$ cat config.mk
export PLATFORM = asap7
export DESIGN_NAME = prio_queue_scheduler
export DESIGN_NICKNAME = d
export VERILOG_FILES = /design/src/rtl/prio_queue_scheduler.sv
export SDC_FILE = /design/constraint.sdc
export NUM_CORES = 1
export LEC_CHECK = 0
export BUFFER_PORTS_ARGS = -buffer_cell BUFx4_ASAP7_75t_R
export CORE_AREA = 1 1 14.9 15.1
export CORNER = TC
export CTS_CLUSTER_SIZE = 8
export DETAILED_ROUTE_END_ITERATION = 10
export DIE_AREA = 0 0 15.9 16.1
export HOLD_SLACK_MARGIN = 5.0
export PLACE_DENSITY = 0.7
export SLEW_MARGIN = 20
export SYNTH_ARGS = -nofsm -noshare
export SYNTH_HDL_FRONTEND = slang
export SYNTH_SLANG_ARGS = --single-unit
$ cat constraint.sdc
# times in ps, capacitances in fF
create_clock -name clk_i -period 770 [get_ports clk_i]
set_clock_uncertainty 5 [all_clocks]
set_input_delay 154 -clock clk_i [delete_from_list [all_inputs] [get_ports clk_i]]
set_output_delay 154 -clock clk_i [all_outputs]
set_load 5 [all_outputs]
$ cat src/rtl/prio_queue_scheduler.sv
// ---------------------------------------------------------------------------
// prio_queue_scheduler
//
// N-channel packet scheduler. Each channel owns a small shift FIFO (head at
// entry 0). Each cycle at most one packet is moved from the winning channel's
// head into a registered output stage that hands packets downstream over a
// valid/ready handshake.
//
// Channel selection: the eligible (non-empty) channel with the highest
// priority level wins. Ties go to the lowest index in latency mode (mode=0)
// and to the highest index in reliability mode (mode=1). The mode is
// registered from the rs/ls score comparison and applies one cycle later.
//
// Optional feature, macro SCHED_AGING_EN:
//   Each channel counts loads granted to other channels while it waits.
//   A channel whose count reaches AGE_LIM beats priority. Several aged
//   channels are separated by the normal mode tie rule (index only).
//   Without the macro the arbiter is strict priority.
//
// Ports
//   clk_i        clock, rising edge
//   rst_ni       asynchronous active-low reset
//   in_valid_i   per-channel push request
//   in_data_i    per-channel packet, channel c at [c*PW +: PW]
//   in_ready_o   per-channel space available (registered occupancy != DEPTH)
//   prio_i       per-channel priority level, larger = more urgent
//   rs_i, ls_i   reliability / latency scores
//   out_valid_o  output packet valid
//   out_data_o   output packet
//   out_ch_o     source channel of out_data_o
//   out_ready_i  downstream accept
//   occ_o        per-channel occupancy, channel c at [c*CW +: CW]
//   mode_o       0 = latency, 1 = reliability
// ---------------------------------------------------------------------------
// Output stage FSM
//   state    | meaning
//   ST_EMPTY | no packet held, out_valid_o = 0
//   ST_FULL  | packet held in out_data_o/out_ch_o, out_valid_o = 1
// ---------------------------------------------------------------------------
module prio_queue_scheduler #(
   parameter int  NCH     = 4,
   parameter int  DEPTH   = 6,
   parameter int  PW      = 3,
   parameter int  LW      = 3,
   parameter int  SW      = 8,
   parameter int  AGE_LIM = 8,
   localparam int CW      = $clog2(DEPTH + 1),
   localparam int CHW     = $clog2(NCH)
) (
   input  logic              clk_i,
   input  logic              rst_ni,
   input  logic [NCH-1:0]    in_valid_i,
   input  logic [NCH*PW-1:0] in_data_i,
   output logic [NCH-1:0]    in_ready_o,
   input  logic [NCH*LW-1:0] prio_i,
   input  logic [SW-1:0]     rs_i,
   input  logic [SW-1:0]     ls_i,
   output logic              out_valid_o,
   output logic [PW-1:0]     out_data_o,
   output logic [CHW-1:0]    out_ch_o,
   input  logic              out_ready_i,
   output logic [NCH*CW-1:0] occ_o,
   output logic              mode_o
);

   localparam logic [0:0] ST_EMPTY = 1'b0;
   localparam logic [0:0] ST_FULL  = 1'b1;

   if (NCH < 2 || DEPTH < 1 || AGE_LIM < 1) begin : g_param_check
      $error("prio_queue_scheduler: illegal parameter set");
   end

   logic [NCH-1:0][DEPTH-1:0][PW-1:0] mem_q, mem_d;
   logic [NCH-1:0][CW-1:0]            occ_q, occ_d;
   logic [NCH-1:0][CW-1:0]            wr_idx;
   logic [NCH-1:0]                    elig;
   logic [NCH-1:0]                    cand;
   logic [NCH-1:0]                    push;
   logic [NCH-1:0]                    pop;
   logic                              use_prio;

   logic                              mode_q, mode_d;
   logic [0:0]                        state_q, state_d;
   logic [PW-1:0]                     out_data_q, out_data_d;
   logic [CHW-1:0]                    out_ch_q, out_ch_d;

   logic [CHW-1:0]                    sel;
   logic                              sel_found;
   logic [LW-1:0]                     best_prio;
   logic                              load;

   // ------------------------------------------------------------------
   // Channel status, all from registered occupancy
   // ------------------------------------------------------------------
   always_comb begin
      elig       = '0;
      in_ready_o = '0;
      for (int c = 0; c < NCH; c++) begin
         elig[c]       = (occ_q[c] != '0);
         in_ready_o[c] = (occ_q[c] != CW'(DEPTH));
      end
   end

   // ------------------------------------------------------------------
   // Candidate set: aged channels pre-empt the priority arbitration
   // ------------------------------------------------------------------
`ifdef SCHED_AGING_EN
   localparam int AW = $clog2(AGE_LIM + 1);

   logic [NCH-1:0][AW-1:0] age_q, age_d;
   logic [NCH-1:0]         aged;

   always_comb begin
      aged = '0;
      for (int c = 0; c < NCH; c++) begin
         aged[c] = elig[c] && (age_q[c] == AW'(AGE_LIM));
      end
      use_prio = ~|aged;
      cand     = use_prio ? elig : aged;
   end

   // Counter clears on grant or when the channel drains; otherwise it
   // advances on every load that went elsewhere while this one waited.
   always_comb begin
      age_d = age_q;
      for (int c = 0; c < NCH; c++) begin
         if (pop[c] || (occ_d[c] == '0)) begin
            age_d[c] = '0;
         end else if (load && elig[c] && (age_q[c] != AW'(AGE_LIM))) begin
            age_d[c] = age_q[c] + AW'(1);
         end
      end
   end

   always_ff @(posedge clk_i or negedge rst_ni) begin
      if (!rst_ni) begin
         age_q <= '0;
      end else begin
         age_q <= age_d;
      end
   end
`else
   assign use_prio = 1'b1;
   assign cand     = elig;
`endif

   // ------------------------------------------------------------------
   // Arbiter. Scanning upward, a tie replaces the current winner only in
   // mode 1, which yields lowest index for mode 0 and highest for mode 1.
   // When aged channels are competing, priority is ignored and every
   // candidate counts as a tie.
   // ------------------------------------------------------------------
   always_comb begin
      sel       = '0;
      sel_found = 1'b0;
      best_prio = '0;
      for (int c = 0; c < NCH; c++) begin
         if (cand[c]) begin
            if (!sel_found
                || (use_prio && (prio_i[c*LW +: LW] > best_prio))
                || ((!use_prio || (prio_i[c*LW +: LW] == best_prio)) && mode_q)) begin
               sel       = CHW'(c);
               sel_found = 1'b1;
               best_prio = prio_i[c*LW +: LW];
            end
         end
      end
   end

   assign load = sel_found && ((state_q == ST_EMPTY) || out_ready_i);

   always_comb begin
      pop  = '0;
      push = '0;
      for (int c = 0; c < NCH; c++) begin
         pop[c]  = load && (sel == CHW'(c));
         push[c] = in_valid_i[c] && in_ready_o[c];
      end
   end

   // ------------------------------------------------------------------
   // Shift FIFOs. A pop shifts every entry down and zeroes the top slot;
   // a simultaneous push lands one slot lower so order is preserved.
   // ------------------------------------------------------------------
   always_comb begin
      mem_d  = mem_q;
      occ_d  = occ_q;
      wr_idx = '0;
      for (int c = 0; c < NCH; c++) begin
         wr_idx[c] = occ_q[c] - CW'(pop[c]);
         if (pop[c]) begin
            for (int e = 0; e < DEPTH - 1; e++) begin
               mem_d[c][e] = mem_q[c][e+1];
            end
            mem_d[c][DEPTH-1] = '0;
         end
         if (push[c]) begin
            for (int e = 0; e < DEPTH; e++) begin
               if (int'(wr_idx[c]) == e) begin
                  mem_d[c][e] = in_data_i[c*PW +: PW];
               end
            end
         end
         occ_d[c] = occ_q[c] + CW'(push[c]) - CW'(pop[c]);
      end
   end

   // ------------------------------------------------------------------
   // Output stage. A held packet is never replaced while stalled.
   // ------------------------------------------------------------------
   always_comb begin
      state_d    = state_q;
      out_data_d = out_data_q;
      out_ch_d   = out_ch_q;
      if (load) begin
         state_d    = ST_FULL;
         out_data_d = mem_q[sel][0];
         out_ch_d   = sel;
      end else if ((state_q == ST_FULL) && out_ready_i) begin
         state_d = ST_EMPTY;
      end
   end

   assign mode_d = (rs_i < ls_i) ? 1'b0 : 1'b1;

   always_ff @(posedge clk_i or negedge rst_ni) begin
      if (!rst_ni) begin
         mem_q      <= '0;
         occ_q      <= '0;
         mode_q     <= 1'b1;
         state_q    <= ST_EMPTY;
         out_data_q <= '0;
         out_ch_q   <= '0;
      end else begin
         mem_q      <= mem_d;
         occ_q      <= occ_d;
         mode_q     <= mode_d;
         state_q    <= state_d;
         out_data_q <= out_data_d;
         out_ch_q   <= out_ch_d;
      end
   end

   assign out_valid_o = (state_q == ST_FULL);
   assign out_data_o  = out_data_q;
   assign out_ch_o    = out_ch_q;
   assign occ_o       = occ_q;
   assign mode_o      = mode_q;

endmodule

==> summary.txt, run 1 <==
Synthesis
  – Synth top area share: 0.385
  – Flops & latches, synth: 91
  – Synthesized instance count: 655
  – Netlist cell types: 45
  – Synth top cells by count: INVx1 (96), DFFASRHQNx1 (91), AND2x2 (58), AO21x1 (49), NAND2x1 (36)
  – Syn avg cell area: 0.137 µm²
  – Share of flip-flops with an asynchronous set or reset: 1.00
  – Top-count cell post-synth: INVx1
  – Leading area contributor after synthesis: DFFASRHQNx1
  – Seq/Total Area, Yosys: 0.385
  – Leading post-synthesis cells by cell area: DFFASRHQNx1 (39%), AND2x2 (5.7%), AO21x1 (4.8%)
  – Synth Cell Area: 89.5 µm²
  – Yosys warns: 1
  – Most used DFF post-synth: DFFASRHQNx1

Die
  – Boundary Pins: 70
  – Starting density of the core: 0.470
  – Die footprint: 256 µm²
  – Placeable Area: 190 µm²
  – Rows: 51
  – Die Y: 16.1 µm
  – Die width: 15.9 µm

Drt
  – DRT antenna net count: 0
  – M3 WL post-DR: 852 µm
  – Top layer reached by signal wires: M5
  – Drt total wl: 1720 µm
  – Wire per inst: 1.90 µm
  – DRC violations left: 0
  – M2 WL: 672 µm
  – M4 wire length: 151 µm
  – Via density: 7.16
  – DR vias: 6480
  – DR pass1 iterations: 4
  – Starting DRT DRC Count: 198

Setup path
  – Startpoint Class: flop
  – Arrival time of the worst setup path: 719 ps
  – Kind of critical path: reg2reg
  – Critical path endpoint category: flop
  – Crit path max fanout: 11
  – R2r startpoint: occ_o[0]$_DFF_PN0_
  – R2r setup slk: 94 ps
  – Worst Path Required: 813 ps
  – RR Endpoint: occ_o[11]$_DFF_PN0_
  – R2R cell count: 16

Outcome
  – Outcome: completed

Timing
  – Fmax: 1.48 GHz
  – RSZ-0062 raised after global routing: no
  – Final hold vios: 0
  – Setup TNS: 0 ps
  – Minimum clock period: 676 ps
  – Slew HR: 0.437
  – Slew Viols, Final: 0
  – Count of final setup violators: 0
  – Slew @ Worst Pin: 180 ps
  – Final worst-path cycle share: 0.878

Layout
  – P&R area growth vs syn: 14.5%
  – Non-filler instance count after layout: 905
  – Cell area after layout: 102 µm²
  – Number of inserted diodes: 0
  – Layout cell share with drive strength beyond 1: 0.313
  – Final core utilization: 0.538
  – Final nets: 849

Placement
  – Gpl congestion: 0.559
  – Placed insts: 889
  – Placed cell area: 101 µm²
  – Dpl hpwl: 1340 µm
  – PortBufs: 69

CTS
  – Worst-Skew Late Latency: 66 ps
  – Post-CTS Setup Repair Bufs: 0
  – Clock root cell: BUFx4
  – CTS HTree Levels: 3
  – CTS max path bufs: 2
  – # resized after CTS: 0
  – Cts hold-fix bufs: 0
  – Clk sinks: 91
  – Cts bufs inserted: 9
  – CTS tree: done
  – Clock transition at the registers of the reported paths: 28 ps

Hold path
  – Worst Hold Class: reg2reg
  – Worst Hold End: out_data_o[2]$_DFFE_PN0P_
  – HP Start: out_data_o[2]$_DFFE_PN0P_
  – Hold Path Stages: 1

Global routing
  – Vias in the first global route: 5964
  – First-pass GRT wire length: 2830 µm
  – Remaining Overflow, GRT: 0
  – Total track usage: 0.0835
  – Largest net degree at the start of global routing: 61

Power
  – Static Leak: 69.4 nW
  – NetSw: 392 µW
  – Comb power frac: 0.599
  – Worst VDD drop: 0.00213 V
  – Sw frac: 0.418
  – Flop pwr share: 0.313
  – Clock power share: 0.088
  – Pwr dens: 9160 mW/mm²
  – P_int: 546 µW

Flow run
  – Max-cap violations: 0
-- critical path, cell delays in order (launching register included) --
cell,delay [ps]
DFFASRHQNx1,102
NAND3x1,31
OA211x2,52
OR3x2,47
NAND2x2,31
AOI211x1,29
AO21x1,48
AO21x1,36
AND5x1,30
AO32x1,40
OR2x2,36
NAND2x1,24
OR2x2,30
AOI21x1,14
FAx1,27
XNOR2x2,44
XNOR2x2,29
-- kinds of logic after synthesis --
family / after synthesis / share of synthesized area
and+or+nand+nor: 229 / 0.237
DFF: 91 / 0.385
buffers and inverters: 128 / 0.0819
xor gates and xnor gates: 19 / 0.0342
other: 1 / 0.000489
adders and majority gates: 11 / 0.0194
AOI/OAI and AO/OA: 176 / 0.242
-- layout by cell type (no fill, tap or decap), drive strengths merged, types with 2 or more instances in the layout --
cell,netlist,routed
AND2,59,59
TIEHI,1,91
FA,4,4
INV,96,99
AND5,8,8
AOI211,8,8
OR3,32,32
AOI221,3,3
OA211,11,11
AND3,30,30
AND4,17,17
OA33,2,2
AOI21,28,28
OA21,25,25
OR4,8,8
AO21,49,49
XNOR2,18,18
AO222,24,24
MAJ,7,7
DFFASRHQN,91,91
BUF,32,87
NAND2,37,37
AO22,6,6
NOR2,27,27
AO221,9,9
OR2,7,7
OAI21,6,6
NAND3,3,3
-- layout make-up --
type                    instances  area (µm²)
multi-input cells             435        47.6
tie cells                      91        3.98
fillers                      1032        87.9
well taps                     102        2.97
clock buffers                  13        1.44
inverters                      96        4.20
clock inverters                 3       0.248
flip-flops and latches         91        34.5
repair buffers                 74        7.48
-- flip-flops by register name, summed over array words and instances (netlist names) --
signal,flops
out_ch_o,2
out_data_o,3
occ_o,12
mode_o,1
mem_q,72
out_valid_o,1
-- routing by layer --
layer / vias up / global-route usage
M7: - / 0
M4: 40 / 0.0205
M1: 2480 / -
M5: 0 / 0.0241
M2: 3610 / 0.203
M3: 350 / 0.162
M6: 0 / 0
-- stage by stage --
stage	total power, mW	worst slack (ps)	hold WS [ps]
after floorplan	0.801	70.9	51.2
after global placement	0.850	55.4	56.0
after detailed placement	0.860	41.7	55.8
after CTS	0.940	98.0	54.7
after global routing	0.975	70.9	56.7
final	0.938	93.8	54.4
-- how the worst max path moves through the flow --
| stage | cells past startpoint | from | end | slack (ps) |
|---|---|---|---|---|
| 2_1_floorplan | 19 | prio_i[5] | occ_o[11]$_DFF_PN0_ | 71 |
| 3_3_place_gp | 17 | prio_i[5] | occ_o[11]$_DFF_PN0_ | 55 |
| 3_5_place_dp | 17 | prio_i[5] | occ_o[11]$_DFF_PN0_ | 42 |
| 4_1_cts | 16 | occ_o[0]$_DFF_PN0_ | occ_o[11]$_DFF_PN0_ | 98 |
| 5_1_grt | 16 | occ_o[0]$_DFF_PN0_ | occ_o[11]$_DFF_PN0_ | 71 |
| 6_report | 16 | occ_o[0]$_DFF_PN0_ | occ_o[11]$_DFF_PN0_ | 94 |
-- power groups by stage --
stage	registers [mW]	logic, mW	clock network [mW]
finish	0.293	0.562	0.0826
global route	0.298	0.589	0.0877
CTS	0.294	0.563	0.0832
detailed placement	0.298	0.561	0
global placement	0.297	0.553	0
floorplan	0.273	0.527	0
(Power assumes the default switching activity.)
==> run 2, diff against run 1 <==
--- a/config.mk
+++ b/config.mk
@@ -13,6 +13,7 @@
 export DIE_AREA = 0 0 15.9 16.1
 export HOLD_SLACK_MARGIN = 5.0
 export PLACE_DENSITY = 0.7
+export RECOVER_POWER = 25
 export SLEW_MARGIN = 20
 export SYNTH_ARGS = -nofsm -noshare
 export SYNTH_HDL_FRONTEND = slang
==> run 2 against run 1 <==
Total power about the same. Clock power about the same. Sequential share of layout area about the same. Non-clock buffer count unchanged. Via count unchanged. Die area unchanged. Combinational power about the same. Worst setup slack unchanged.
==> summary.txt, run 2 (synthesized netlist as in run 1, its figures left out) <==
Global routing
  – Largest net degree at the start of global routing: 61 (unchanged)
  – Total track usage: 0.0835 (unchanged)
  – Vias in the first global route: 5964 (unchanged)
  – Remaining Overflow, GRT: 0 (unchanged)
  – First-pass GRT wire length: 2830 µm (unchanged)

CTS
  – CTS max path bufs: 2 (unchanged)
  – # resized after CTS: 0 (unchanged)
  – Cts hold-fix bufs: 0 (unchanged)
  – Clock root cell: BUFx4
  – Post-CTS Setup Repair Bufs: 0 (unchanged)
  – Worst-Skew Late Latency: 66 ps (about the same)
  – CTS tree: done
  – Clock transition at the registers of the reported paths: 28 ps (about the same)
  – Clk sinks: 91 (unchanged)
  – CTS HTree Levels: 3 (unchanged)
  – Cts bufs inserted: 9 (unchanged)

Timing
  – Final worst-path cycle share: 0.878 (unchanged)
  – Setup ws final: 93.8 ps (unchanged)
  – Count of final setup violators: 0 (unchanged)
  – Slew @ Worst Pin: 260 ps (+79.4 ps)
  – Final hold vios: 0 (unchanged)
  – Setup TNS: 0 ps (unchanged)
  – RSZ-0062 raised after global routing: no
  – Slew HR: 0.189 (-0.248)
  – Minimum clock period: 676 ps (unchanged)
  – Slew Viols, Final: 0 (unchanged)
  – Fmax: 1.48 GHz (unchanged)

Setup path
  – Startpoint Class: flop
  – Crit path max-delay family: simple AND/OR/NAND/NOR gates
  – Crit path max fanout: 11 (unchanged)
  – Cell chain of the critical path: NAND3x1 > OA211x2 > OR3x2 > NAND2x2 > AOI211x1 > AO21x1 > AO21x1 > AND5x1 > AO32x1 > OR2x2 > NAND2x1 > OR2x2 > AOI21x1 > FAx1 > XNOR2x2 > XNOR2x2
  – Critical path endpoint category: flop
  – Max stage delay on crit path: 102 ps (about the same)
  – Kind of critical path: reg2reg
  – Arrival time of the worst setup path: 719 ps (about the same)
  – Worst Path Required: 813 ps (about the same)
  – WP buf/inv: 0 (unchanged)
  – Slowest CP cell: DFFASRHQNx1

Drt
  – DRC violations left: 0 (unchanged)
  – DR pass1 iterations: 4 (unchanged)
  – M2 WL: 672 µm (unchanged)
  – DR vias: 6480 (unchanged)
  – Starting DRT DRC Count: 198 (unchanged)
  – M3 WL post-DR: 851 µm (-0.12%)
  – DRT antenna net count: 0 (unchanged)
  – Via density: 7.16 (unchanged)
  – M4 wire length: 151 µm (unchanged)
  – Drt total wl: 1720 µm (about the same)
  – Wire per inst: 1.90 µm (about the same)

Die
  – Die width: 15.9 µm (unchanged)
  – Die Y: 16.1 µm (unchanged)
  – Die footprint: 256 µm² (unchanged)
  – Starting density of the core: 0.470 (unchanged)
  – Placeable Area: 190 µm² (unchanged)
  – Boundary Pins: 70 (unchanged)
  – Rows: 51 (unchanged)

Power
  – Static Leak: 69.3 nW (-0.12%)
  – Worst VDD drop: 0.00213 V (about the same)
  – Pwr dens: 9160 mW/mm² (about the same)

Placement
  – Gpl congestion: 0.559 (unchanged)
  – PortBufs: 69 (unchanged)
  – Placed insts: 889 (unchanged)
  – Dpl hpwl: 1340 µm (unchanged)
  – Placed cell area: 101 µm² (unchanged)
  – Pre-CTS WS: 41.7 ps (unchanged)

Layout
  – Non-filler instance count after layout: 905 (unchanged)
  – Layout cell share with drive strength beyond 1: 0.313 (unchanged)
  – P&R area growth vs syn: 14.4% (about the same)
  – Most frequent cells in the layout: INVx1 (96), DFFASRHQNx1 (91), TIEHIx1 (91), BUFx4 (77), AND2x2 (58)
  – Largest register by flop count: mem_q
  – Largest register FFs: 72 (unchanged)
  – Commonest non-fill, non-tap cell in the layout: INVx1
  – Final nets: 849 (unchanged)
  – Number of inserted diodes: 0 (unchanged)
  – Cell area after layout: 102 µm² (about the same)

Hold path
  – Worst Hold Class: reg2reg

Flow run
  – Max-cap violations: 0 (unchanged)

Outcome
  – Outcome: completed
==> run 2: changes by cell type in the layout (fill, tap and decap cells not counted) <==
cell and change:
BUFx2 +2, BUFx3 -1, BUFx4 -1
==> run 2: area by class of cell <==
| type | count | area (µm²) |
|---|---|---|
| fill | 1033 | 88.0 |
| clock buffer | 13 | 1.44 |
| sequential | 91 | 34.5 |
| tap | 102 | 2.97 |
| tie | 91 | 3.98 |
| inverter | 96 | 4.20 |
| clock inverter | 3 | 0.248 |
| multi-input combinational | 435 | 47.6 |
| timing repair buffer | 74 | 7.44 |
==> run 2: layer usage <==
| layer | part of all wire | up-vias | global-route usage |
|---|---|---|---|
| M1 | - | 2480 | - |
| M2 | 0.39 | 3610 | 0.203 |
| M3 | 0.49 | 350 | 0.162 |
| M4 | 0.088 | 40 | 0.0205 |
| M5 | 0.026 | 0 | 0.0241 |
| M6 | 0 | 0 | 0 |
| M7 | 0 | - | 0 |
==> run 2: worst register-to-register path, stage by stage (launching register included) <==
cell	delay (ps)
DFFASRHQNx1	102
NAND3x1	32
OA211x2	52
OR3x2	47
NAND2x2	31
AOI211x1	29
AO21x1	48
AO21x1	36
AND5x1	30
AO32x1	40
OR2x2	37
NAND2x1	25
OR2x2	30
AOI21x1	14
FAx1	28
XNOR2x2	44
XNOR2x2	29
==> run 2: path summary, 6_finish.rpt <==
kind / start / end / slack, ps / cells after the start
worst max-delay path: occ_o[0]$_DFF_PN0_ / occ_o[11]$_DFF_PN0_ / 94 / 16
worst max register to register: occ_o[0]$_DFF_PN0_ / occ_o[11]$_DFF_PN0_ / 94 / 16
min in group asynchronous: rst_ni / mem_q[30]$_DFF_PN0_ / 99 / 1
worst min-delay path: out_data_o[2]$_DFFE_PN0P_ / out_data_o[2]$_DFFE_PN0P_ / 54 / 1
worst min register to register: out_data_o[2]$_DFFE_PN0P_ / out_data_o[2]$_DFFE_PN0P_ / 54 / 1
max in group asynchronous: rst_ni / mem_q[15]$_DFF_PN0_ / 470 / 2
==> run 2: per-stage QoR <==
step | util | hold slack [ps] | total power [mW]
after floorplan | - | 51.2 | 0.801
after global placement | 0.529 | 56.0 | 0.850
after detailed placement | 0.529 | 55.8 | 0.860
after CTS | 0.538 | 54.7 | 0.940
after global routing | 0.538 | 56.7 | 0.975
final | 0.538 | 54.4 | 0.938
==> run 2: where the power goes <==
group          internal [mW]  total [mW]  leakage [nW]  switching, mW
Sequential             0.236       0.293          15.9         0.0572
Clock                 0.0351      0.0826          2.04         0.0474
Combinational          0.275       0.562          51.4          0.287
